This design was run with modified .lib files in place of the original ASAP7 PDK's. Gate delays, capacitances and power were changed (see the excerpt below), so these are not the results of the original ASAP7. The PDK's .lef, .gds and wire RC files are unchanged.

## src/rtl/im_cache_pool_reader.sv

```systemverilog
// -----------------------------------------------------------------------------
// im_cache_pool_reader
//
// Reads back the four-way image cache after a conv filter's write pass and
// emits the 2x2 max-pooled image in raster order.
//
// The four sub-caches hold the four phases of the conv output:
//   slice 0 = even row / even col, slice 1 = even row / odd col,
//   slice 2 = odd row / even col,  slice 3 = odd row / odd col.
// All four share one read address, so each read returns one complete 2x2
// neighbourhood. The fp16 maximum of that neighbourhood is one output pixel.
// Reading the pooled grid in raster order (prow*PC + pcol) gives the
// addresses 0, 1, 2, ... PR*PC-1, so a plain incrementing address counter
// is enough.
//
// Ports:
//   clk, reset           clock, synchronous active-high reset
//   max_row_in/max_col_in conv output rows R / cols C (>= 1)
//   params_valid_in      latch R and C (honoured in IDLE only)
//   start_in             begin a pooling pass (honoured in IDLE only)
//   cache_rd_addr_out    shared read address for the four sub-caches
//   cache_rd_en_out      read strobe
//   cache_data_in        {slice3, slice2, slice1, slice0}, IM_CACHE_DELAY
//                        cycles after the read strobe
//   pixel_out            pooled pixel (head of the output FIFO)
//   pixel_valid_out      output FIFO non-empty
//   pixel_ready_in       downstream ready
//   busy_out             pass in progress
//   done_out             one-cycle pulse with the final pixel's handshake
//
// Optional feature macro: IM_POOL_RELU_EN
//   When defined, a pooled result with its sign bit set (negative values,
//   -0 and -inf) is replaced by +0 before it enters the output FIFO.
// -----------------------------------------------------------------------------
module im_cache_pool_reader #(
    parameter int DATA_WIDTH     = 16,
    parameter int DIM_WIDTH      = 9,
    parameter int IM_CACHE_DEPTH = 1024,
    parameter int IM_CACHE_DELAY = 2,
    parameter int OUT_FIFO_DEPTH = 8
) (
    input  logic                              clk,
    input  logic                              reset,
    input  logic [DIM_WIDTH-1:0]              max_row_in,
    input  logic [DIM_WIDTH-1:0]              max_col_in,
    input  logic                              params_valid_in,
    input  logic                              start_in,
    output logic [$clog2(IM_CACHE_DEPTH)-1:0] cache_rd_addr_out,
    output logic                              cache_rd_en_out,
    input  logic [4*DATA_WIDTH-1:0]           cache_data_in,
    output logic [DATA_WIDTH-1:0]             pixel_out,
    output logic                              pixel_valid_out,
    input  logic                              pixel_ready_in,
    output logic                              busy_out,
    output logic                              done_out
);

    localparam int ADDR_WIDTH = $clog2(IM_CACHE_DEPTH);
    localparam int CNT_WIDTH  = $clog2(OUT_FIFO_DEPTH + 1);
    localparam int PTR_WIDTH  = (OUT_FIFO_DEPTH > 1) ? $clog2(OUT_FIFO_DEPTH) : 1;

    localparam logic [DIM_WIDTH-1:0]  DIM_ONE   = DIM_WIDTH'(1);
    localparam logic [ADDR_WIDTH-1:0] ADDR_ONE  = ADDR_WIDTH'(1);
    localparam logic [CNT_WIDTH-1:0]  CNT_ONE   = CNT_WIDTH'(1);
    localparam logic [PTR_WIDTH-1:0]  PTR_ONE   = PTR_WIDTH'(1);
    localparam logic [PTR_WIDTH-1:0]  PTR_LAST  = PTR_WIDTH'(OUT_FIFO_DEPTH - 1);
    localparam logic [CNT_WIDTH:0]    DEPTH_EXT = (CNT_WIDTH + 1)'(OUT_FIFO_DEPTH);
    // fp16 -infinity: used to neutralise neighbourhood slots outside the image.
    localparam logic [DATA_WIDTH-1:0] NEG_INF   = DATA_WIDTH'(16'hFC00);
    localparam logic [DATA_WIDTH-1:0] SIGN_BIT  = {1'b1, {(DATA_WIDTH-1){1'b0}}};

    typedef enum logic [1:0] {
        IDLE  = 2'd0,
        READ  = 2'd1,
        DRAIN = 2'd2
    } state_t;

    // -------------------------------------------------------------------------
    // fp16 ordering: mapping negatives to their complement and setting the top
    // bit of positives yields keys whose unsigned order is the numeric order,
    // with +0 above -0.
    // -------------------------------------------------------------------------
    function automatic logic [DATA_WIDTH-1:0] fp_key(input logic [DATA_WIDTH-1:0] x);
        return x[DATA_WIDTH-1] ? ~x : (x | SIGN_BIT);
    endfunction

    // Ties keep the first argument, which is always the lower slice index.
    function automatic logic [DATA_WIDTH-1:0] fp_max(input logic [DATA_WIDTH-1:0] a,
                                                     input logic [DATA_WIDTH-1:0] b);
        return (fp_key(b) > fp_key(a)) ? b : a;
    endfunction

    // -------------------------------------------------------------------------
    // State
    // -------------------------------------------------------------------------
    state_t                  state_reg;
    logic [DIM_WIDTH-1:0]    r_reg, c_reg;
    logic [DIM_WIDTH-1:0]    pr_reg, pc_reg;
    logic [DIM_WIDTH-1:0]    prow_reg, pcol_reg;
    logic [ADDR_WIDTH-1:0]   addr_reg;
    logic                    busy_reg;

    logic [CNT_WIDTH-1:0]    in_flight_reg;
    logic [CNT_WIDTH-1:0]    fifo_count_reg;
    logic [PTR_WIDTH-1:0]    wr_ptr_reg, rd_ptr_reg;
    logic [DATA_WIDTH-1:0]   fifo_mem [OUT_FIFO_DEPTH];

    logic [IM_CACHE_DELAY-1:0] dly_valid_reg;
    logic [IM_CACHE_DELAY-1:0] dly_mask_c_reg;
    logic [IM_CACHE_DELAY-1:0] dly_mask_r_reg;

    logic                    a_valid_reg;
    logic [DATA_WIDTH-1:0]   a_lo_reg, a_hi_reg;
    logic                    b_valid_reg;
    logic [DATA_WIDTH-1:0]   b_data_reg;

    // -------------------------------------------------------------------------
    // Combinational control
    // -------------------------------------------------------------------------
    logic [CNT_WIDTH:0]      credit_used;
    logic                    credit_ok;
    logic                    rd_issue;
    logic                    last_col, last_row;
    logic                    issue_mask_c, issue_mask_r;
    logic                    fifo_empty;
    logic                    fifo_pop;
    logic                    final_pop;

    // A read is only launched if its result is guaranteed a FIFO slot, so the
    // pipeline never needs to stall and the FIFO never overflows.
    assign credit_used  = {1'b0, fifo_count_reg} + {1'b0, in_flight_reg};
    assign credit_ok    = credit_used < DEPTH_EXT;
    assign rd_issue     = (state_reg == READ) && credit_ok;

    assign last_col     = (pcol_reg == pc_reg - DIM_ONE);
    assign last_row     = (prow_reg == pr_reg - DIM_ONE);
    // An odd dimension leaves the final pooled column/row with a half window.
    assign issue_mask_c = c_reg[0] && last_col;
    assign issue_mask_r = r_reg[0] && last_row;

    assign fifo_empty   = (fifo_count_reg == '0);
    assign fifo_pop     = !fifo_empty && pixel_ready_in;
    // in_flight only drops when a result lands in the FIFO, so in_flight == 0
    // with a single FIFO entry popping means this is the very last pixel.
    assign final_pop    = (state_reg == DRAIN) && (in_flight_reg == '0) &&
                          (fifo_count_reg == CNT_ONE) && pixel_ready_in;

    assign cache_rd_en_out   = rd_issue;
    assign cache_rd_addr_out = addr_reg;
    assign pixel_valid_out   = !fifo_empty;
    assign pixel_out         = fifo_empty ? '0 : fifo_mem[rd_ptr_reg];
    assign busy_out          = busy_reg;
    assign done_out          = final_pop;

    // -------------------------------------------------------------------------
    // Parameters and pass control
    // -------------------------------------------------------------------------
    always_ff @(posedge clk) begin
        if (reset) begin
            pr_reg <= '0;
            pc_reg <= '0;
        end else begin
            // ceil(x/2) without needing an extra carry bit
            pr_reg <= (r_reg >> 1) + {{(DIM_WIDTH-1){1'b0}}, r_reg[0]};
            pc_reg <= (c_reg >> 1) + {{(DIM_WIDTH-1){1'b0}}, c_reg[0]};
        end
    end

    always_ff @(posedge clk) begin
        if (reset) begin
            state_reg <= IDLE;
            r_reg     <= '0;
            c_reg     <= '0;
            prow_reg  <= '0;
            pcol_reg  <= '0;
            addr_reg  <= '0;
            busy_reg  <= 1'b0;
        end else begin
            case (state_reg)
                IDLE: begin
                    if (params_valid_in) begin
                        r_reg <= max_row_in;
                        c_reg <= max_col_in;
                    end
                    if (start_in) begin
                        state_reg <= READ;
                        busy_reg  <= 1'b1;
                        prow_reg  <= '0;
                        pcol_reg  <= '0;
                        addr_reg  <= '0;
                    end
                end
                READ: begin
                    if (rd_issue) begin
                        addr_reg <= addr_reg + ADDR_ONE;
                        if (last_col) begin
                            pcol_reg <= '0;
                            prow_reg <= prow_reg + DIM_ONE;
                            if (last_row) begin
                                state_reg <= DRAIN;
                            end
                        end else begin
                            pcol_reg <= pcol_reg + DIM_ONE;
                        end
                    end
                end
                DRAIN: begin
                    if (final_pop) begin
                        state_reg <= IDLE;
                        busy_reg  <= 1'b0;
                    end
                end
                default: begin
                    state_reg <= IDLE;
                    busy_reg  <= 1'b0;
                end
            endcase
        end
    end

    // Reads whose result has not yet been written into the FIFO.
    always_ff @(posedge clk) begin
        if (reset) begin
            in_flight_reg <= '0;
        end else begin
            case ({rd_issue, b_valid_reg})
                2'b10:   in_flight_reg <= in_flight_reg + CNT_ONE;
                2'b01:   in_flight_reg <= in_flight_reg - CNT_ONE;
                default: in_flight_reg <= in_flight_reg;
            endcase
        end
    end

    // -------------------------------------------------------------------------
    // Read-strobe / edge-mask delay line, aligned with cache_data_in
    // -------------------------------------------------------------------------
    always_ff @(posedge clk) begin
        if (reset) begin
            dly_valid_reg  <= '0;
            dly_mask_c_reg <= '0;
            dly_mask_r_reg <= '0;
        end else begin
            dly_valid_reg[0]  <= rd_issue;
            dly_mask_c_reg[0] <= rd_issue && issue_mask_c;
            dly_mask_r_reg[0] <= rd_issue && issue_mask_r;
            for (int i = IM_CACHE_DELAY - 1; i > 0; i--) begin
                dly_valid_reg[i]  <= dly_valid_reg[i-1];
                dly_mask_c_reg[i] <= dly_mask_c_reg[i-1];
                dly_mask_r_reg[i] <= dly_mask_r_reg[i-1];
            end
        end
    end

    logic tap_valid, tap_mask_c, tap_mask_r;
    assign tap_valid  = dly_valid_reg[IM_CACHE_DELAY-1];
    assign tap_mask_c = dly_mask_c_reg[IM_CACHE_DELAY-1];
    assign tap_mask_r = dly_mask_r_reg[IM_CACHE_DELAY-1];

    // -------------------------------------------------------------------------
    // Slice extraction and edge masking. Slice index bit 0 selects the odd
    // column, bit 1 the odd row; slice 0 is always inside the image.
    // -------------------------------------------------------------------------
    logic [DATA_WIDTH-1:0] slice_val [4];

    genvar gi;
    generate
        for (gi = 0; gi < 4; gi++) begin : g_slice
            localparam bit ODD_COL = (gi % 2) == 1;
            localparam bit ODD_ROW = gi >= 2;
            logic drop;
            assign drop = (ODD_COL && tap_mask_c) || (ODD_ROW && tap_mask_r);
            assign slice_val[gi] = drop ? NEG_INF
                                        : cache_data_in[gi*DATA_WIDTH +: DATA_WIDTH];
        end
    endgenerate

    // -------------------------------------------------------------------------
    // Stage A: pairwise max. Stage B: final max (optionally rectified).
    // -------------------------------------------------------------------------
    logic [DATA_WIDTH-1:0] b_max;
    logic [DATA_WIDTH-1:0] b_result;

    always_comb begin
        b_max    = fp_max(a_lo_reg, a_hi_reg);
        b_result = b_max;
`ifdef IM_POOL_RELU_EN
        if (b_max[DATA_WIDTH-1]) begin
            b_result = '0;
        end
`endif
    end

    always_ff @(posedge clk) begin
        if (reset) begin
            a_valid_reg <= 1'b0;
            a_lo_reg    <= '0;
            a_hi_reg    <= '0;
            b_valid_reg <= 1'b0;
            b_data_reg  <= '0;
        end else begin
            a_valid_reg <= tap_valid;
            a_lo_reg    <= fp_max(slice_val[0], slice_val[1]);
            a_hi_reg    <= fp_max(slice_val[2], slice_val[3]);
            b_valid_reg <= a_valid_reg;
            b_data_reg  <= b_result;
        end
    end

    // -------------------------------------------------------------------------
    // Output FIFO. Credit accounting keeps it from overflowing, so a write
    // and a read may coincide at any fill level.
    // -------------------------------------------------------------------------
    always_ff @(posedge clk) begin
        if (b_valid_reg) begin
            fifo_mem[wr_ptr_reg] <= b_data_reg;
        end
    end

    always_ff @(posedge clk) begin
        if (reset) begin
            wr_ptr_reg     <= '0;
            rd_ptr_reg     <= '0;
            fifo_count_reg <= '0;
        end else begin
            if (b_valid_reg) begin
                wr_ptr_reg <= (wr_ptr_reg == PTR_LAST) ? '0 : wr_ptr_reg + PTR_ONE;
            end
            if (fifo_pop) begin
                rd_ptr_reg <= (rd_ptr_reg == PTR_LAST) ? '0 : rd_ptr_reg + PTR_ONE;
            end
            case ({b_valid_reg, fifo_pop})
                2'b10:   fifo_count_reg <= fifo_count_reg + CNT_ONE;
                2'b01:   fifo_count_reg <= fifo_count_reg - CNT_ONE;
                default: fifo_count_reg <= fifo_count_reg;
            endcase
        end
    end

endmodule

```

## config.mk

```make
export PLATFORM = asap7
export DESIGN_NAME = im_cache_pool_reader
export DESIGN_NICKNAME = d
export VERILOG_FILES = /design/src/rtl/im_cache_pool_reader.sv
export SDC_FILE = /design/constraint.sdc
export NUM_CORES = 1
export LEC_CHECK = 0
export ABC_AREA = 1
export BUFFER_PORTS_ARGS = -buffer_cell BUFx4_ASAP7_75t_R
export CAP_MARGIN = 20
export CORE_MARGIN = 2
export CORE_UTILIZATION = 60
export CORNER = TC
export CTS_BUF_LIST = BUFx2_ASAP7_75t_R
export DETAILED_ROUTE_END_ITERATION = 8
export PLACE_DENSITY = 0.81
export SLEW_MARGIN = 20
export SYNTH_ARGS = -nofsm -noshare
export SYNTH_HDL_FRONTEND = slang
export SYNTH_SLANG_ARGS = --single-unit
export TC_NLDM_LIB_FILES = /design/modified/asap7sc7p5t_AO_RVT_TT_nldm_211120.lib /design/modified/asap7sc7p5t_INVBUF_RVT_TT_nldm_220122.lib /design/modified/asap7sc7p5t_OA_RVT_TT_nldm_211120.lib /design/modified/asap7sc7p5t_SIMPLE_RVT_TT_nldm_211120.lib /design/modified/asap7sc7p5t_SEQ_RVT_TT_nldm_220123.lib
export TNS_END_PERCENT = 5
```

## constraint.sdc

```tcl
# times in ps, capacitances in fF
create_clock -name clk -period 790 [get_ports clk]
set_input_delay 158 -clock clk [delete_from_list [all_inputs] [get_ports clk]]
set_output_delay 158 -clock clk [all_outputs]
set_load 2 [all_outputs]
```

## asap7_excerpts/config.mk

```make
# Some lines of asap7/config.mk
# The design's config.mk overrides what is set with ?=.
export DONT_USE_CELLS          = *x1p*_ASAP7* *xp*_ASAP7*
export DONT_USE_CELLS          += SDF* ICG*
export IO_PLACER_H             ?= M4
export IO_PLACER_V             ?= M5
export PLACE_DENSITY ?= 0.60
export MIN_ROUTING_LAYER       ?= M2
export MIN_CLK_ROUTING_LAYER   ?= M4
export MAX_ROUTING_LAYER       ?= M7
```

## asap7_excerpts/tech.lef

```lef
# Some lines of asap7/lef/asap7_tech_1x_201209.lef
LAYER M1
  TYPE ROUTING ;
  DIRECTION VERTICAL ;
  PITCH 0.036 ;
  WIDTH 0.018 ;
END M1
LAYER M2
  TYPE ROUTING ;
  DIRECTION HORIZONTAL ;
  WIDTH 0.018 ;
  PITCH 0.045 0.036 ;
END M2
LAYER M3
  TYPE ROUTING ;
  DIRECTION VERTICAL ;
  PITCH 0.036 ;
  WIDTH 0.018 ;
END M3
LAYER M4
  TYPE ROUTING ;
  DIRECTION HORIZONTAL ;
  PITCH 0.048 ;
  WIDTH 0.024 ;
END M4
LAYER M5
  TYPE ROUTING ;
  DIRECTION VERTICAL ;
  PITCH 0.048 ;
  WIDTH 0.024 ;
END M5
LAYER M6
  TYPE ROUTING ;
  DIRECTION HORIZONTAL ;
  PITCH 0.064 ;
  WIDTH 0.032 ;
END M6
LAYER M7
  TYPE ROUTING ;
  DIRECTION VERTICAL ;
  PITCH 0.064 ;
  WIDTH 0.032 ;
  TYPE ROUTING ;
  DIRECTION VERTICAL ;
END M7
# Some lines of asap7/lef/asap7sc7p5t_28_R_1x_220121a.lef
SITE asap7sc7p5t
  CLASS CORE ;
  SIZE 0.054 BY 0.270 ;
END asap7sc7p5t
```

## asap7_excerpts/setRC.tcl

```tcl
# Some lines of asap7/setRC.tcl
# Resistance in kohm and capacitance in fF, per um of wire. Final timing uses extracted values instead.
set_layer_rc -layer M2 -resistance 4.62311E-02 -capacitance 1.84542E-01
set_layer_rc -layer M3 -resistance 3.63251E-02 -capacitance 1.53955E-01
set_layer_rc -layer M4 -resistance 2.03083E-02 -capacitance 1.89434E-01
set_layer_rc -layer M5 -resistance 1.93005E-02 -capacitance 1.71593E-01
set_layer_rc -layer M6 -resistance 1.18619E-02 -capacitance 1.76146E-01
set_layer_rc -layer M7 -resistance 1.25311E-02 -capacitance 1.47030E-01
set_wire_rc -signal -resistance 3.23151E-02 -capacitance 1.73323E-01
set_wire_rc -clock -resistance 5.13971E-02 -capacitance 1.44549E-01
```

## asap7_excerpts/modified/cells.lib

```liberty
/* Modified .lib (not the original ASAP7 values) */
/* Excerpt of the modified library that the flow read. It holds, for a selection of cell families,
   the type with the most total area after synthesis of run 1. Some cells of the worst setup path
   after layout of run 1 are included. Some of that path's arcs have their delay table, with only
   the index points near the path's slews and loads. The other tables are samples, cut to their
   first index points. All files have the units and conditions of the first. Other cells, attributes
   and tables are omitted. */
/* /design/modified/asap7sc7p5t_AO_RVT_TT_nldm_211120.lib (modified) */
library (asap7sc7p5t_AO_RVT_TT_nldm_211120) {
  delay_model : table_lookup;
  capacitive_load_unit (1,ff);
  leakage_power_unit : "1pW";
  time_unit : "1ps";
  voltage_unit : "1V";
  nom_voltage : 0.7;
  lu_table_template (delay_template_7x7_x1) {
    variable_1 : input_net_transition;
    variable_2 : total_output_net_capacitance;
  }
  power_lut_template (power_template_7x7_x1) {
    variable_1 : input_transition_time;
    variable_2 : total_output_net_capacitance;
  }
  cell (AO21x1_ASAP7_75t_R) {
    area : 0.08748;
    leakage_power () {
      value : 110.413;
    }
    pin (Y) {
      direction : output;
      function : "(A1 * A2) + (B)";
      timing () {
        related_pin : "A2";
        timing_sense : positive_unate;
        timing_type : combinational;
        cell_fall (delay_template_7x7_x1) {
          index_1 ("5, 10, 20, 40");
          index_2 ("0.72, 1.44, 2.88, 5.76");
          values ( \
            "30.9949, 35.9419, 44.5191, 60.3399", \
            "33.3263, 38.2792, 46.6859, 62.5165", \
            "38.2753, 43.2147, 51.7714, 67.6292", \
            "46.3728, 51.5242, 60.3787, 76.283" \
          );
        }
      }
      internal_power () {
        related_pin : "B";
        when : "(!A1 * !A2)";
        rise_power (power_template_7x7_x1) {
          index_1 ("5, 10");
          index_2 ("0.72, 1.44");
          values ( \
            "0.158683, 0.165048", \
            "0.152152, 0.158157" \
          );
        }
      }
    }
    pin (A1) {
      direction : input;
      capacitance : 0.517103;
    }
    pin (A2) {
      direction : input;
      capacitance : 0.530119;
    }
    pin (B) {
      direction : input;
      capacitance : 0.530785;
    }
  }
}
/* /design/modified/asap7sc7p5t_INVBUF_RVT_TT_nldm_220122.lib (modified) */
library (asap7sc7p5t_INVBUF_RVT_TT_nldm_211120) {
  lu_table_template (delay_template_7x7_x1) {
    variable_1 : input_net_transition;
    variable_2 : total_output_net_capacitance;
  }
  cell (BUFx12f_ASAP7_75t_R) {
    area : 0.26244;
    pin (Y) {
      direction : output;
      function : "A";
      timing () {
        related_pin : "A";
        timing_sense : positive_unate;
        timing_type : combinational;
        cell_fall (delay_template_7x7_x1) {
          index_1 ("20, 40, 80");
          index_2 ("11.52, 23.04, 46.08");
          values ( \
            "39.3283, 45.7729, 57.2386", \
            "49.2408, 55.8635, 67.4432", \
            "62.9647, 69.8852, 81.7868" \
          );
        }
      }
    }
    pin (A) {
      direction : input;
      capacitance : 2.97546;
    }
  }
  cell (BUFx2_ASAP7_75t_R) {
    area : 0.0729;
    leakage_power () {
      value : 99.591;
    }
    pin (Y) {
      direction : output;
      function : "A";
    }
    pin (A) {
      direction : input;
      capacitance : 0.678534;
    }
  }
  cell (BUFx4f_ASAP7_75t_R) {
    area : 0.11664;
    pin (Y) {
      direction : output;
      function : "A";
      timing () {
        related_pin : "A";
        timing_sense : positive_unate;
        timing_type : combinational;
        cell_rise (delay_template_7x7_x1) {
          index_1 ("40, 80");
          index_2 ("2.88, 5.76, 11.52");
          values ( \
            "43.5491, 49.1068, 59.0928", \
            "55.0538, 60.7277, 70.7179" \
          );
        }
      }
    }
    pin (A) {
      direction : input;
      capacitance : 1.27532;
    }
  }
  cell (INVx1_ASAP7_75t_R) {
    area : 0.04374;
    leakage_power () {
      value : 51.1588;
    }
    pin (Y) {
      direction : output;
      function : "!A";
      timing () {
        related_pin : "A";
        timing_sense : negative_unate;
        timing_type : combinational;
        cell_rise (delay_template_7x7_x1) {
          index_1 ("5, 10, 20");
          index_2 ("0.72, 1.44");
          values ( \
            "11.5349, 16.4349", \
            "14.5279, 19.3986", \
            "19.3606, 25.4986" \
          );
        }
      }
    }
    pin (A) {
      direction : input;
      capacitance : 0.867899;
    }
  }
}
/* /design/modified/asap7sc7p5t_OA_RVT_TT_nldm_211120.lib (modified) */
library (asap7sc7p5t_OA_RVT_TT_nldm_211120) {
  lu_table_template (delay_template_7x7_x1) {
    variable_1 : input_net_transition;
    variable_2 : total_output_net_capacitance;
  }
  cell (OA211x2_ASAP7_75t_R) {
    area : 0.11664;
    leakage_power () {
      value : 118.834;
    }
    pin (Y) {
      direction : output;
      function : "(A1 * B * C) + (A2 * B * C)";
      timing () {
        related_pin : "A1";
        timing_sense : positive_unate;
        timing_type : combinational;
        cell_rise (delay_template_7x7_x1) {
          index_1 ("5, 10, 20");
          index_2 ("1.44, 2.88, 5.76");
          values ( \
            "36.9899, 42.8766, 52.7051", \
            "38.971, 44.8652, 54.6821", \
            "43.3229, 49.1958, 58.9837" \
          );
        }
      }
    }
    pin (A1) {
      direction : input;
      capacitance : 0.561306;
    }
    pin (A2) {
      direction : input;
      capacitance : 0.594444;
    }
    pin (B) {
      direction : input;
      capacitance : 0.452884;
    }
    pin (C) {
      direction : input;
      capacitance : 0.465122;
    }
  }
}
/* /design/modified/asap7sc7p5t_SIMPLE_RVT_TT_nldm_211120.lib (modified) */
library (asap7sc7p5t_SIMPLE_RVT_TT_nldm_211120) {
  lu_table_template (delay_template_7x7_x1) {
    variable_1 : input_net_transition;
    variable_2 : total_output_net_capacitance;
  }
  power_lut_template (power_template_7x7_x1) {
    variable_1 : input_transition_time;
    variable_2 : total_output_net_capacitance;
  }
  cell (AND3x1_ASAP7_75t_R) {
    area : 0.08748;
    leakage_power () {
      value : 46.3496;
    }
    pin (Y) {
      direction : output;
      function : "(A * B * C)";
      timing () {
        related_pin : "A";
        timing_sense : positive_unate;
        timing_type : combinational;
        cell_rise (delay_template_7x7_x1) {
          index_1 ("5, 10");
          index_2 ("0.72, 1.44, 2.88");
          values ( \
            "22.9984, 26.9699, 33.7619", \
            "24.359, 28.3801, 35.0942" \
          );
        }
      }
    }
    pin (A) {
      direction : input;
      capacitance : 0.678218;
    }
    pin (B) {
      direction : input;
      capacitance : 0.635967;
    }
    pin (C) {
      direction : input;
      capacitance : 0.635133;
    }
  }
  cell (MAJx2_ASAP7_75t_R) {
    area : 0.13122;
    leakage_power () {
      value : 169.111;
    }
    pin (Y) {
      direction : output;
      function : "(A * B) + (A * C) + (B * C)";
      timing () {
        related_pin : "A";
        timing_sense : positive_unate;
        timing_type : combinational;
        cell_rise (delay_template_7x7_x1) {
          index_1 ("5, 10, 20");
          index_2 ("1.44, 2.88");
          values ( \
            "23.7691, 27.9868", \
            "25.3871, 29.5964", \
            "28.935, 33.1279" \
          );
        }
      }
    }
    pin (A) {
      direction : input;
      capacitance : 0.675308;
    }
    pin (B) {
      direction : input;
      capacitance : 1.27431;
    }
    pin (C) {
      direction : input;
      capacitance : 1.08368;
    }
  }
  cell (NAND2x1_ASAP7_75t_R) {
    area : 0.08748;
    leakage_power () {
      value : 42.8807;
    }
    pin (Y) {
      direction : output;
      function : "(!A) + (!B)";
      timing () {
        related_pin : "A";
        timing_sense : negative_unate;
        timing_type : combinational;
        cell_rise (delay_template_7x7_x1) {
          index_1 ("5, 10");
          index_2 ("0.72, 1.44");
          values ( \
            "11.5186, 14.8088", \
            "13.4227, 16.8209" \
          );
        }
      }
      internal_power () {
        related_pin : "B";
        rise_power (power_template_7x7_x1) {
          index_1 ("5, 10, 20");
          index_2 ("0.72, 1.44, 2.88");
          values ( \
            "0.312171, 0.324589, 0.334647", \
            "0.29989, 0.309619, 0.320873", \
            "0.287741, 0.295144, 0.306357" \
          );
        }
      }
    }
    pin (A) {
      direction : input;
      capacitance : 0.980281;
    }
    pin (B) {
      direction : input;
      capacitance : 0.980428;
    }
  }
  cell (NOR2x1_ASAP7_75t_R) {
    area : 0.08748;
    leakage_power () {
      value : 41.0314;
    }
    pin (Y) {
      direction : output;
      function : "(!A * !B)";
      timing () {
        related_pin : "A";
        timing_sense : negative_unate;
        timing_type : combinational;
        cell_rise (delay_template_7x7_x1) {
          index_1 ("5, 10, 20");
          index_2 ("0.72, 1.44, 2.88");
          values ( \
            "9.59102, 12.4904, 18.2021", \
            "11.1448, 14.0671, 19.8085", \
            "13.6119, 16.8636, 22.6358" \
          );
        }
      }
    }
    pin (A) {
      direction : input;
      capacitance : 1.37186;
    }
    pin (B) {
      direction : input;
      capacitance : 1.39354;
    }
  }
  cell (OR2x2_ASAP7_75t_R) {
    area : 0.08748;
    leakage_power () {
      value : 87.1079;
    }
    pin (Y) {
      direction : output;
      function : "(A) + (B)";
      timing () {
        related_pin : "A";
        timing_sense : positive_unate;
        timing_type : combinational;
        cell_rise (delay_template_7x7_x1) {
          index_1 ("5, 10, 20");
          index_2 ("1.44, 2.88, 5.76");
          values ( \
            "34.2029, 40.4395, 51.5961", \
            "37.4641, 43.7302, 54.8919", \
            "43.6891, 49.8743, 61.0314" \
          );
        }
      }
    }
    pin (A) {
      direction : input;
      capacitance : 0.471247;
    }
    pin (B) {
      direction : input;
      capacitance : 0.484311;
    }
  }
  cell (XOR2x2_ASAP7_75t_R) {
    area : 0.16038;
    leakage_power () {
      value : 239.295;
    }
    pin (Y) {
      direction : output;
      function : "(A * !B) + (!A * B)";
      timing () {
        related_pin : "A";
        timing_sense : positive_unate;
        timing_type : combinational;
        when : "!B";
        cell_rise (delay_template_7x7_x1) {
          index_1 ("5, 10");
          index_2 ("1.44, 2.88");
          values ( \
            "34.492, 40.3417", \
            "36.2983, 42.1439" \
          );
        }
      }
    }
    pin (A) {
      direction : input;
      capacitance : 0.874795;
    }
    pin (B) {
      direction : input;
      capacitance : 0.923429;
    }
  }
}
/* /design/modified/asap7sc7p5t_SEQ_RVT_TT_nldm_220123.lib (modified) */
library (asap7sc7p5t_SEQ_RVT_TT_nldm_220123) {
  lu_table_template (delay_template_7x7) {
    variable_1 : input_net_transition;
    variable_2 : total_output_net_capacitance;
  }
  power_lut_template (passive_power_template_7x1) {
    variable_1 : input_transition_time;
  }
  cell (DFFHQNx1_ASAP7_75t_R) {
    area : 0.2916;
    leakage_power () {
      value : 227.44;
    }
    pin (QN) {
      direction : output;
      function : "IQN";
    }
    pin (CLK) {
      direction : input;
      capacitance : 0.441504;
      internal_power () {
        when : "(!D * !QN)";
        fall_power (passive_power_template_7x1) {
          index_1 ("5, 10");
          values ( \
            "0.659913, 0.655966" \
          );
        }
      }
    }
    pin (D) {
      direction : input;
      capacitance : 0.519704;
    }
    ff (IQN,IQNN) {
      clocked_on : "CLK";
      next_state : "!D";
    }
  }
  cell (DFFHQNx3_ASAP7_75t_R) {
    area : 0.32076;
    pin (QN) {
      direction : output;
      function : "IQN";
      timing () {
        related_pin : "CLK";
        timing_sense : non_unate;
        timing_type : rising_edge;
        cell_fall (delay_template_7x7) {
          index_1 ("20, 40, 80, 160");
          index_2 ("1.44, 2.88, 5.76, 11.52");
          values ( \
            "101.833, 108.932, 120.279, 137.395", \
            "110.03, 117.128, 128.474, 145.583", \
            "121.325, 128.39, 139.717, 156.817", \
            "136.203, 143.327, 154.678, 171.747" \
          );
        }
      }
    }
    pin (CLK) {
      direction : input;
      capacitance : 0.441994;
    }
    pin (D) {
      direction : input;
      capacitance : 0.519572;
    }
    ff (IQN,IQNN) {
      clocked_on : "CLK";
      next_state : "!D";
    }
  }
}
```

The following results are with the modified .lib, not the original.
======== Yosys cells after proc, flatten, opt, wreduce, memory -nomap -nowiden ========
Memories as Yosys holds them, arrays and structs flattened. A register that Yosys moved wholly into a read port is not among the register bits.
Cells that the tools add are included.
Widths: inputs -> output; s select.
operators by class
  bitwise gates (word level) .............. 7
  equal/unequal tests ..................... 16
  multiplexer cells ....................... 40
  add/subtract/negate cells ............... 14
  magnitude comparators ................... 4
  reductions and logical operators ........ 22
operators with widths
  cell                   number
  $mux 16                13
  $not 16->16            6
  $gt 16x16->1           3
  $mux 9                 5
  $pmux 9 s2             2
  $mux 10                2
  $pmux 10 s2            1
  $add 8x1->9            2
  $add 9x1->9 const B    2
  $eq 9x9->1             2
  $sub 9x1->9 const B    2
  $pmux 4 s2             2
  $mux 3                 4
  $add 10x1->10 const B  1
  $mux 2                 5
  $ne 2x2->1 const B     5
  $logic_and 1x1->1      9
  $add 4x1->4 const B    2
  $logic_not 4->1        2
  $sub 4x1->4 const B    2
  $add 3x1->3 const B    2
  $eq 2x1->1 const B     3
  $eq 2x2->1 const B     3
  $eq 3x3->1 const B     2
  other kinds (15)       21
storage, ports and cells
  word-level logic and storage cells ...... 125
  bits in writable memories ............... 128
  output and inout port bits .............. 30
  register bits ........................... 137
  memories kept ........................... 1
  input port bits ......................... 87
memory list
  memory    depth  bits a word  read ports  clocked after Yosys merged registers in  write ports  RTL line  text
  fifo_mem  8      16           1           1                                        1            106       logic [DATA_WIDTH-1:0] fifo_mem [OUT_FIFO_DEPTH];

======== Logic depth before layout (Yosys ltp) ========
Gate-level depths: netlist of run 1.
  depth after elaboration ................. 6
  depth in mapped cells ................... 18
  mapped depth without buffers ............ 16

======== Worst setup path after synthesis of run 1 ========
OpenSTA, ideal clock, no wires.
  kind .................................... in2reg
  start point ............................. input port cache_data_in[47]
  end point ............................... register a_hi_reg[10]
  setup time .............................. 29.6 ps
  data required time ...................... 760.4 ps
  stages on the path ...................... 14
  buffers on the path ..................... 2
  setup slack ............................. 175.0 ps
  arrival ................................. 585.4 ps
  cell sequence ........................... INVx1 NAND2x1 BUFx6f XNOR2x2 XNOR2x2 NOR2x1 NAND2x1 NOR2x1 NAND2x2 NAND2x2 BUFx12f NAND3x1 NAND2x1 NOR2x2
between the ends
  word-level cells in the longest chain between the ends .. 5
RTL lines
  what                  RTL line  text
  start, declared       50        input logic [4*DATA_WIDTH-1:0] cache_data_in,
  $mux 16 (*)           272       assign slice_val[gi] = drop ? NEG_INF
  $not 16->16           84        return x[DATA_WIDTH-1] ? ~x : (x | SIGN_BIT);
  $mux 16 (*)           84
  $gt 16x16->1 (*)      90        return (fp_key(b) > fp_key(a)) ? b : a;
  $mux 16 (*)           90
  end signal, assigned  303       a_hi_reg <= fp_max(slice_val[2], slice_val[3]);
  end, declared         113       logic [DATA_WIDTH-1:0] a_lo_reg, a_hi_reg;
Every way passes the cells marked *; elsewhere a longest branch is shown, timed or not.
A chain may end at the register's enable or synchronous reset.

======== Use of the excerpt's cells after synthesis of run 1 ========
instances and area
  cell type         number  area (um2)
  DFFHQNx1          268     78.149
  NAND2x1           356     31.143
  AO21x1            206     18.021
  NOR2x1            200     17.496
  AND3x1            139     12.160
  XOR2x2            72      11.547
  INVx1             194     8.486
  OA211x2           55      6.415
  BUFx2             75      5.468
  MAJx2             10      1.312
  OR2x2             11      0.962
  BUFx12f           3       0.787
  BUFx4f            6       0.700
  other types (26)  388     49.441
  total             1,983   242.086

======== Slew, load and delay along the final worst setup path of run 1 ========
Extracted parasitics: loads include the wires, and delays are computed at the effective capacitance, not at the whole load.
start of the path
  kind .................................... reg2out
  clock arrival at the launching flip-flop .. 185.8 ps
arcs
  cell type  timing arc  edge in and out  input wire delay (ps)  input transition (ps)  output load (fF)  arc delay (ps)
  DFFHQNx3   CLK->QN     rise->fall       0.0                    49.2                   5.69              130.4
  BUFx6f     A->Y        fall->fall       1.1                    57.7                   10.31             59.1
  BUFx12f    A->Y        fall->fall       1.8                    31.9                   18.62             48.3
  AO21x1     A2->Y       fall->fall       1.3                    30.4                   0.60              41.6
  AO21x1     B->Y        fall->fall       0.0                    16.1                   0.59              37.8
  AO21x1     A2->Y       fall->fall       0.0                    16.3                   1.71              42.9
  AOI21x1    A2->Y       fall->rise       0.3                    32.3                   1.30              31.3
  BUFx4f     A->Y        rise->rise       0.0                    60.9                   2.47              48.6
at the end point
  arrival ................................. 631.1 ps
  data required time ...................... 632.0 ps
  setup slack ............................. 0.9 ps

The following results are with the modified .lib, not the original.
==> results of run 1 <==
## through the flow
stage	setup TNS, ps	utilization (%)	instance area, sq um	setup slack, ps
global route	-419	65.8	260	-34.3
global placement	0	63.6	251	61.4
floorplan	0	-	242	175
detailed placement	0	63.6	251	51.9
CTS	-207	64.8	256	-17.7
finish	0	65.8	260	0.949
## final timing paths
kind / depth (start not counted) / start / end / slack, ps
setup / recovery: 7 / flop / pixel_out[4] / 0.9
hold / removal: 3 / cache_data_in[6] / a_lo_reg[6] / 16
setup reg to reg: 18 / dly_mask_r_reg[1] / a_hi_reg[1] / 89
hold reg to reg: 1 / dly_mask_r_reg[0] / dly_mask_r_reg[1] / 48
## layout make-up
cell class | count | area (sq um) | area share, %
inverter | 197 | 8.86 | 3.41
timing repair buffer | 170 | 18.1 | 6.98
clock inverter | 12 | 0.598 | 0.230
tap | 146 | 4.26 | 1.64
timing repair inverter | 1 | 0.0729 | 0.0281
sequential | 268 | 78.2 | 30.1
multi-input combinational | 1411 | 145 | 56.0
clock buffer | 57 | 4.16 | 1.60
## cell usage after synthesis, drive strengths merged
cell	instances
AOI211	1
AND2	55
OA211	55
NAND2	373
AOI21	47
DFFHQN	268
XOR2	77
NOR2	221
AO22	1
NOR3	4
FA	2
XNOR2	40
MAJ	10
AND5	2
OR2	11
BUF	107
NAND3	64
AND4	10
OAI21	38
INV	197
OA21	41
AO21	206
OA22	2
AND3	142
OR3	9
## worst max-delay path, stage by stage, from the launching register on
cell      delay [ps]
DFFHQNx3         130
BUFx6f            59
BUFx12f           48
AO21x1            42
AO21x1            38
AO21x1            43
AOI21x1           31
BUFx4f            49
## cells by family (layout without fill, tap and decap cells)
logic type	after synthesis	count (layout)	share of synthesized area (%)
AND/OR/NAND/NOR	891	891	35.4
AO/OA/AOI/OAI	391	391	16.2
buffers and inverters	304	437	7.65
flip-flops	268	268	32.3
XOR/XNOR	117	117	7.82
adder cells (fa/ha/maj)	12	12	0.711
## routing by layer
| layer | part of all wire, % | vias up | GRT usage [%] |
|---|---|---|---|
| M7 | 0 | - | 0 |
| M6 | 0.023 | 0 | 0 |
| M5 | 2.5 | 2 | 1.78 |
| M4 | 9.3 | 111 | 2.44 |
| M3 | 50 | 717 | 18.3 |
| M2 | 38 | 8479 | 20.3 |
| M1 | - | 6566 | - |
## power by group
| group | leakage (nW) | internal [mW] | switching (mW) | total [mW] |
|---|---|---|---|---|
| sequential | 58.8 | 0.511 | 0.0281 | 0.539 |
| clock | 3.27 | 0.0784 | 0.140 | 0.218 |
| combinational | 111 | 0.271 | 0.252 | 0.523 |
## timing repair
item                                    in CTS  in global routing
hold buffers                                 0                 16
gates cloned                                 0                  6
pin swaps                                    0                  3
setup buffers                                0                  4
endpoints found under the setup margin      18                 17
hold endpoints to repair                     0                 16
resized for setup                            9                 39
==> results.cfg, run 1 <==
[finish]
regMostFlops = fifo_mem
layoutNonFillerInstCount = 2262
num_antenna_cells = 0
drive_gt1_share_pct = 27.0
nFillCells = 2040
largest_reg_flops = 128
layout_common_cells = NAND2x1 (356), DFFHQNx1 (263), AO21x1 (206)
area_growth_pct = 7.32
mostFrequentLayoutCell = NAND2x1
nets = 2177

[die]
design.die.area_sq_um = 580
start_util_pct = 61.3
die_w_microns = 24.1
core_sq_um = 395
die_h_microns = 24.1
ios = 117
num_rows = 73

[synth]
syn_nets = 2072
yosys-top-cells-area = DFFHQNx1 (32%), NAND2x1 (13%), AO21x1 (7.4%), NOR2x1 (7.2%), AND3x1 (5.0%)
synth.avg_cell_area_sq_um = 0.122
syn-instance-count = 1983
ys_seq_elements = 268
yosysSeqAreaShare_pct = 32.3
synth_warnings = 1
synth_top_area_share_pct = 32.3
synth_top_cell_by_area = DFFHQNx1
synthesis.area_sq_um = 242
synth.distinct_cells = 39

[sta]
drv_slew = 0
rsz0062_at_grt = yes
hold-worst-slack_ps = 16.0
worstMarginPinSlew_ps = 248
setup_viol = 0
finClkSkew_ps = 21.1
max_freq_ghz = 1.27
layout_min_cycle_time_ps = 789
hold_viol_final = 0
final.period_utilization_pct = 99.9
slew-limit-headroom_pct = 22.4

[route]
detail_route.wl_per_cell_microns = 1.96
wl_m3_microns = 2210
postRouteAntennaNets = 0
viasPerCell = 7.02
wl_m2_microns = 1690
first_pass_iters = 4
vias = 15900
wl_microns = 4430
drt_first_iter_violations = 324
drc_errors = 0
wl_m4_microns = 413

[clock_network]
cts_root_buffer = BUFx2
cts_tree = done
cts_made_buffers = 39
cts_sinks = 268
clock_latency_ps = 188
cts.clk_slew.worst_paths_ps = 49
h-tree-depth = 2
cts.path.max_buffers = 3

[grt]
grt_pass1_wl_microns = 7030
grt_max_degree = 55
grt_usage_pct = 8.83
grt_pass1_vias = 14900
globalRouteOverflowTotal = 0

[power_and_ir_drop]
irDropWorstVdd_mv = 1.92
power_density_nw_per_um2 = 4930
finalPower_mw = 1.28
p_leak_nw = 173

[outcome]
status = completed

[worst_setup_path]
startpoint_type = flop
crit_required_ps = 632
crit_fanout = 21
cp-end-kind = primary output
worst_ep_arrival_time_ps = 631
criticalPathCategory = flop to primary output

[place]
routabilityCongestion = 0.556
dp_hpwl_microns = 3180
dpl.cell_count = 2163
port_buffers = 116

[hold_path]
min_path_type = input port to flop

[flow_run]
drv_cap = 0
(Power assumes the default switching activity.)
==> inputs of run 2 (changes only) <==
--- a/config.mk
+++ b/config.mk
@@ -9,12 +9,12 @@
 export BUFFER_PORTS_ARGS = -buffer_cell BUFx4_ASAP7_75t_R
 export CAP_MARGIN = 20
 export CORE_MARGIN = 2
-export CORE_UTILIZATION = 60
+export CORE_UTILIZATION = 63
 export CORNER = TC
 export CTS_BUF_LIST = BUFx2_ASAP7_75t_R
 export DETAILED_ROUTE_END_ITERATION = 8
-export PLACE_DENSITY = 0.81
-export SLEW_MARGIN = 20
+export PLACE_DENSITY = 0.84
+export SLEW_MARGIN = 40
 export SYNTH_ARGS = -nofsm -noshare
 export SYNTH_HDL_FRONTEND = slang
 export SYNTH_SLANG_ARGS = --single-unit
The following results are with the modified .lib, not the original.
==> run 2 against run 1 <==
The run now ends with setup timing unresolved. Clock skew rose by 4.2 ps. Die area fell by 4.0%. Critical path depth did not move. Routed wire length fell by 1.2%. Total power fell by 0.99%. Worst setup slack got worse by 17 ps. Sequential share of layout area rose by 0.058 points. Clock power fell by 6%. Global-route usage rose by 0.53 points. Worst hold slack improved by 3.2 ps. Sequential power barely moved. Largest cell class unchanged. Highest routed layer is now M5.
==> results.cfg, run 2 (same netlist as run 1, synthesis figures left out) <==
[outcome]
status = complete, but fails checks
failed_checks = setup timing

[clock_network]
clock_latency_ps = 188
cts_made_buffers = 37
cts.path.max_buffers = 3
cts_tree = done
cts_root_buffer = BUFx2
cts.clk_slew.worst_paths_ps = 49
h-tree-depth = 2
cts_sinks = 268

[route]
vias = 15900
drt_first_iter_violations = 340
first_pass_iters = 4
wl_microns = 4380
detail_route.wl_per_cell_microns = 1.95
postRouteAntennaNets = 0
drc_errors = 0
viasPerCell = 7.08

[worst_setup_path]
path_common_cell = AO21x1
startpoint_type = flop
criticalPathCategory = flop to primary output
worst_ep_arrival_time_ps = 649
crit_fanout = 6
cp-end-kind = primary output
crit_family = buffers and inverters
crit_required_ps = 632
path_cells = BUFx16f, BUFx6f, AO21x1, AO21x1, AO21x1, AOI21x1, BUFx4f
cp_slowest_cell = DFFHQNx3
cp_slowest_stage_delay_ps = 144
path_buf_inv = 3

[sta]
final.period_utilization_pct = 102
hold_viol_final = 0
max_freq_ghz = 1.24
drv_slew = 0
worstMarginPinSlew_ps = 184
finClkSkew_ps = 25.3
timing.final.ws_setup_ps = -16.5
layout_min_cycle_time_ps = 807
setup_viol = 13
rsz0062_at_grt = yes
finalSetupTns_ps = -142
slew-limit-headroom_pct = 42.5

[finish]
regMostFlops = fifo_mem
fin_area_sq_um = 259
multi_input_comb_area_sq_um = 145
layout_common_cells = NAND2x1 (356), DFFHQNx1 (262), AO21x1 (206)
mostFrequentLayoutCell = NAND2x1
drive_gt1_share_pct = 26.5
seq_area_sq_um = 78.3
num_antenna_cells = 0
largest_reg_flops = 128
nFillCells = 1936
nets = 2169
area_growth_pct = 7.13

[die]
design.die.area_sq_um = 557
die_w_microns = 23.6
die_h_microns = 23.6
num_rows = 72
ios = 117
core_sq_um = 380
start_util_pct = 63.7

[place]
port_buffers = 116
routabilityCongestion = 0.577
dp_hpwl_microns = 3190
dpl_cell_area_sq_um = 252

[power_and_ir_drop]
p_leak_nw = 175
power_density_nw_per_um2 = 4890
irDropWorstVdd_mv = 1.95

[grt]
grt_max_degree = 60
grt_usage_pct = 9.37
globalRouteOverflowTotal = 0
grt_pass1_wl_microns = 7130
grt_pass1_vias = 15200

[hold_path]
min_path_type = input port to flop

[flow_run]
drv_cap = 0
-- run 2: per-layer routing --
metal  wire length (microns)  global-route usage [%]
M2                      1590                    20.0
M3                      2270                    20.6
M4                       391                    2.47
M5                       126                    2.00
M6                         0                       0
M7                         0                       0
-- run 2: report_power, final --
group | switching (mW) | internal, mW | leakage (nW)
Clock | 0.136 | 0.0691 | 2.87
Sequential | 0.0299 | 0.511 | 58.8
Combinational | 0.250 | 0.271 | 113
-- run 2: worst min-delay path, stage by stage --
cell,delay [ps]
BUFx4,38
AOI21x1,20
NOR2x1,13
-- run 2: final timing paths --
check,start,endpoint,slack [ps],cells past startpoint
worst max-delay path,flop,pixel_out[3],-17,7
worst min-delay path,cache_data_in[7],a_lo_reg[7],19,3
worst max register to register,dly_mask_c_reg[1],a_hi_reg[2],93,13
worst min register to register,dly_valid_reg[0],dly_valid_reg[1],54,1
-- run 2: final cells by class --
| class | instances | area share [%] |
|---|---|---|
| clock buffer | 50 | 1.41 |
| clock inverter | 10 | 0.197 |
| inverter | 197 | 3.41 |
| multi-input combinational | 1411 | 56.1 |
| sequential | 268 | 30.2 |
| tap | 144 | 1.62 |
| timing repair buffer | 165 | 7.13 |
-- run 2: through the flow --
| step | hold slack [ps] | cells | utilization, % | power (mW) | setup WS, ps |
|---|---|---|---|---|---|
| after floorplan | 70.9 | 1983 | - | 0.984 | 175 |
| after global placement | 71.0 | 2159 | 66.0 | 1.05 | 36.8 |
| after detailed placement | 71.6 | 2170 | 66.4 | 1.06 | 28.2 |
| after CTS | 10.2 | 2237 | 67.9 | 1.27 | -15.7 |
| after global routing | 1.91 | 2245 | 68.2 | 1.31 | -39.9 |
| final | 19.2 | 2245 | 68.2 | 1.27 | -16.5 |
-- run 2: timing repair --
| action | CTS | global route |
|---|---|---|
| gates cloned | 4 | 0 |
| gates resized for setup | 13 | 8 |
| hold endpoints to repair | 0 | 0 |
| setup buffers | 3 | 0 |
| hold buffers | 0 | 0 |
| setup endpoints to repair | 15 | 17 |
| pin swaps | 0 | 2 |
==> inputs of run 3 (changes only) <==
--- a/config.mk
+++ b/config.mk
@@ -11,8 +11,9 @@
 export CORE_MARGIN = 2
 export CORE_UTILIZATION = 63
 export CORNER = TC
-export CTS_BUF_LIST = BUFx2_ASAP7_75t_R
+export CTS_BUF_LIST = BUFx2_ASAP7_75t_R BUFx4_ASAP7_75t_R BUFx8_ASAP7_75t_R
 export DETAILED_ROUTE_END_ITERATION = 8
+export GPL_TIMING_DRIVEN = 0
 export PLACE_DENSITY = 0.84
 export SLEW_MARGIN = 40
 export SYNTH_ARGS = -nofsm -noshare
The following results are with the modified .lib, not the original.
==> run 3 against run 2 <==
The run now ends clean. Sequential power about the same. Clock power increased by 33%. Count of clock-buffer cells in the layout is 17 lower. Worst hold slack better by 0.083 ps. Register-to-register slack gained 38 ps. Sequential share of layout area shrank 0.67 points. Die area unchanged. Utilization grew 1.5 points. First-iteration DRC count grew 13%. Critical path type unchanged. Final area up 2.2%.
==> results.cfg, run 3 (same netlist as run 1, synthesis figures left out) <==
[worst_setup_path]
path_common_cell = AO21x1
path_cells = INVx4, BUFx6f, AO21x1, AO21x1, AO21x1, AOI21x1, BUFx4f
startpoint_type = flop
criticalPathCategory = flop to primary output
crit_family = compound AO/OA/AOI/OAI gates
path_buf_inv = 3
crit_required_ps = 632
r2r_end = a_hi_reg[11]
worst_ep_arrival_time_ps = 617
crit_fanout = 7
cp_slowest_stage_delay_ps = 119
r2r_slack_ps = 131
r2r-start = dly_mask_r_reg[1]
r2r_cells = 14
cp_slowest_cell = DFFHQNx2
cp-end-kind = primary output

[die]
core_sq_um = 380
start_util_pct = 63.7
die_h_microns = 23.6
ios = 117
die_w_microns = 23.6
design.die.area_sq_um = 557
num_rows = 72

[sta]
max_freq_ghz = 1.29
hold_viol_final = 0
layout_min_cycle_time_ps = 775
drv_slew = 0
finClkSkew_ps = 19.7
rsz0062_at_grt = yes
setup_viol = 0
worstMarginPinSlew_ps = 145
final.period_utilization_pct = 98.1
slew-limit-headroom_pct = 54.8

[grt]
globalRouteOverflowTotal = 0
grt_util_m4_pct = 2.26
grt_pass1_wl_microns = 7330
grt.busiest_layer = M2
use_m3_pct = 20.7
grt_max_degree = 16
grt_usage_pct = 9.72
gr-usage-m2_pct = 22.1
grt_pass1_vias = 15100

[finish]
area_growth_pct = 9.44
nets = 2215
layout_common_cells = NAND2x1 (356), DFFHQNx1 (267), AO21x1 (206)
drive_gt1_share_pct = 27.6
largest_reg_flops = 128
nFillCells = 1920
mostFrequentLayoutCell = NAND2x1
regMostFlops = fifo_mem
num_antenna_cells = 0
fin_area_sq_um = 265

[hold_path]
min_path_type = input port to flop
holdCritStartpoint = cache_data_in[10]
hold-path-cell-count = 3
whs_endpoint = a_lo_reg[10]

[place]
dp_hpwl_microns = 3630
dpl_cell_area_sq_um = 258
port_buffers = 114
routabilityCongestion = 0.583

[power_and_ir_drop]
power_density_nw_per_um2 = 5050
finalPower_mw = 1.34
irDropWorstVdd_mv = 2.32
p_leak_nw = 180

[clock_network]
cts.clk_slew.worst_paths_ps = 32
cts_sinks = 268
h-tree-depth = 1
cts_root_buffer = BUFx4
cts_made_buffers = 25
clock_latency_ps = 190
cts.path.max_buffers = 3
cts_tree = done
cts.hold.buffers_added = 0

[route]
wl_microns = 4580
detail_route.wl_per_cell_microns = 2.00
postRouteAntennaNets = 0
vias = 16200
first_pass_iters = 4
viasPerCell = 7.07
drt_first_iter_violations = 384
drc_errors = 0

[outcome]
status = completed

[flow_run]
drv_cap = 0
==> run 3: layout make-up <==
class	count	area [sq um]	share of cell area, %
multi-input cells	1411	145	54.9
clock inverters	12	0.685	0.259
well taps	144	4.20	1.58
flip-flops and latches	268	78.2	29.5
clock buffers	33	5.25	1.98
repair buffers	117	12.1	4.58
inverters	197	8.75	3.30
plain buffers	106	10.3	3.88
==> run 3: per-stage QoR <==
step,worst slack (ps),util [%],hold slack [ps],setup TNS (ps),instances
CTS,-2.23,69.5,12.0,-3.08,2285
detailed placement,80.8,67.9,71.8,0,2241
global placement,88.1,67.9,71.3,0,2241
floorplan,175,-,70.9,0,1983
finish,15.3,69.7,19.3,0,2288
global route,-11.5,69.7,7.82,-76.6,2288
==> run 3: where the power goes <==
group / total, mW / internal (mW) / switching, mW / leakage (nW)
Sequential: 0.538 / 0.511 / 0.0266 / 58.5
Combinational: 0.527 / 0.268 / 0.259 / 116
Clock: 0.273 / 0.137 / 0.136 / 5.70
Total: 1.34 / 0.916 / 0.421 / 180
==> run 3: worst reg2reg max path, delay by kind of cell (launching register included) <==
family        cells  stage delay [ps]
xor+xnor          2              106
flops             1              114
simple gates     10              310
buf+inv           2              108
==> run 3: what timing repair did <==
action	4_1_cts	5_1_grt
resized for setup	18	28
setup endpoints to repair	17	17
cloned	0	2
setup buffers	0	1
pin swaps	0	16
endpoints found under the hold margin	0	0
==> run 3: routing by layer <==
metal	vias up	wire length (microns)
M4	127	440
M1	6632	-
M7	-	0
M2	8587	1730
M5	0	138
M3	824	2270
M6	0	0
==> run 3: worst max-delay path by stage <==
stage                       from             to  slack [ps]  depth (start not counted)
2_1_floorplan  cache_data_in[47]   a_hi_reg[10]         175                         14
4_1_cts                     flop  pixel_out[12]          -2                          7
6_report                    flop   pixel_out[4]          15                          7
5_1_grt                     flop   pixel_out[4]         -11                          7
3_3_place_gp   cache_data_in[47]   a_hi_reg[11]          88                         15
3_5_place_dp   cache_data_in[47]   a_hi_reg[12]          81                         15
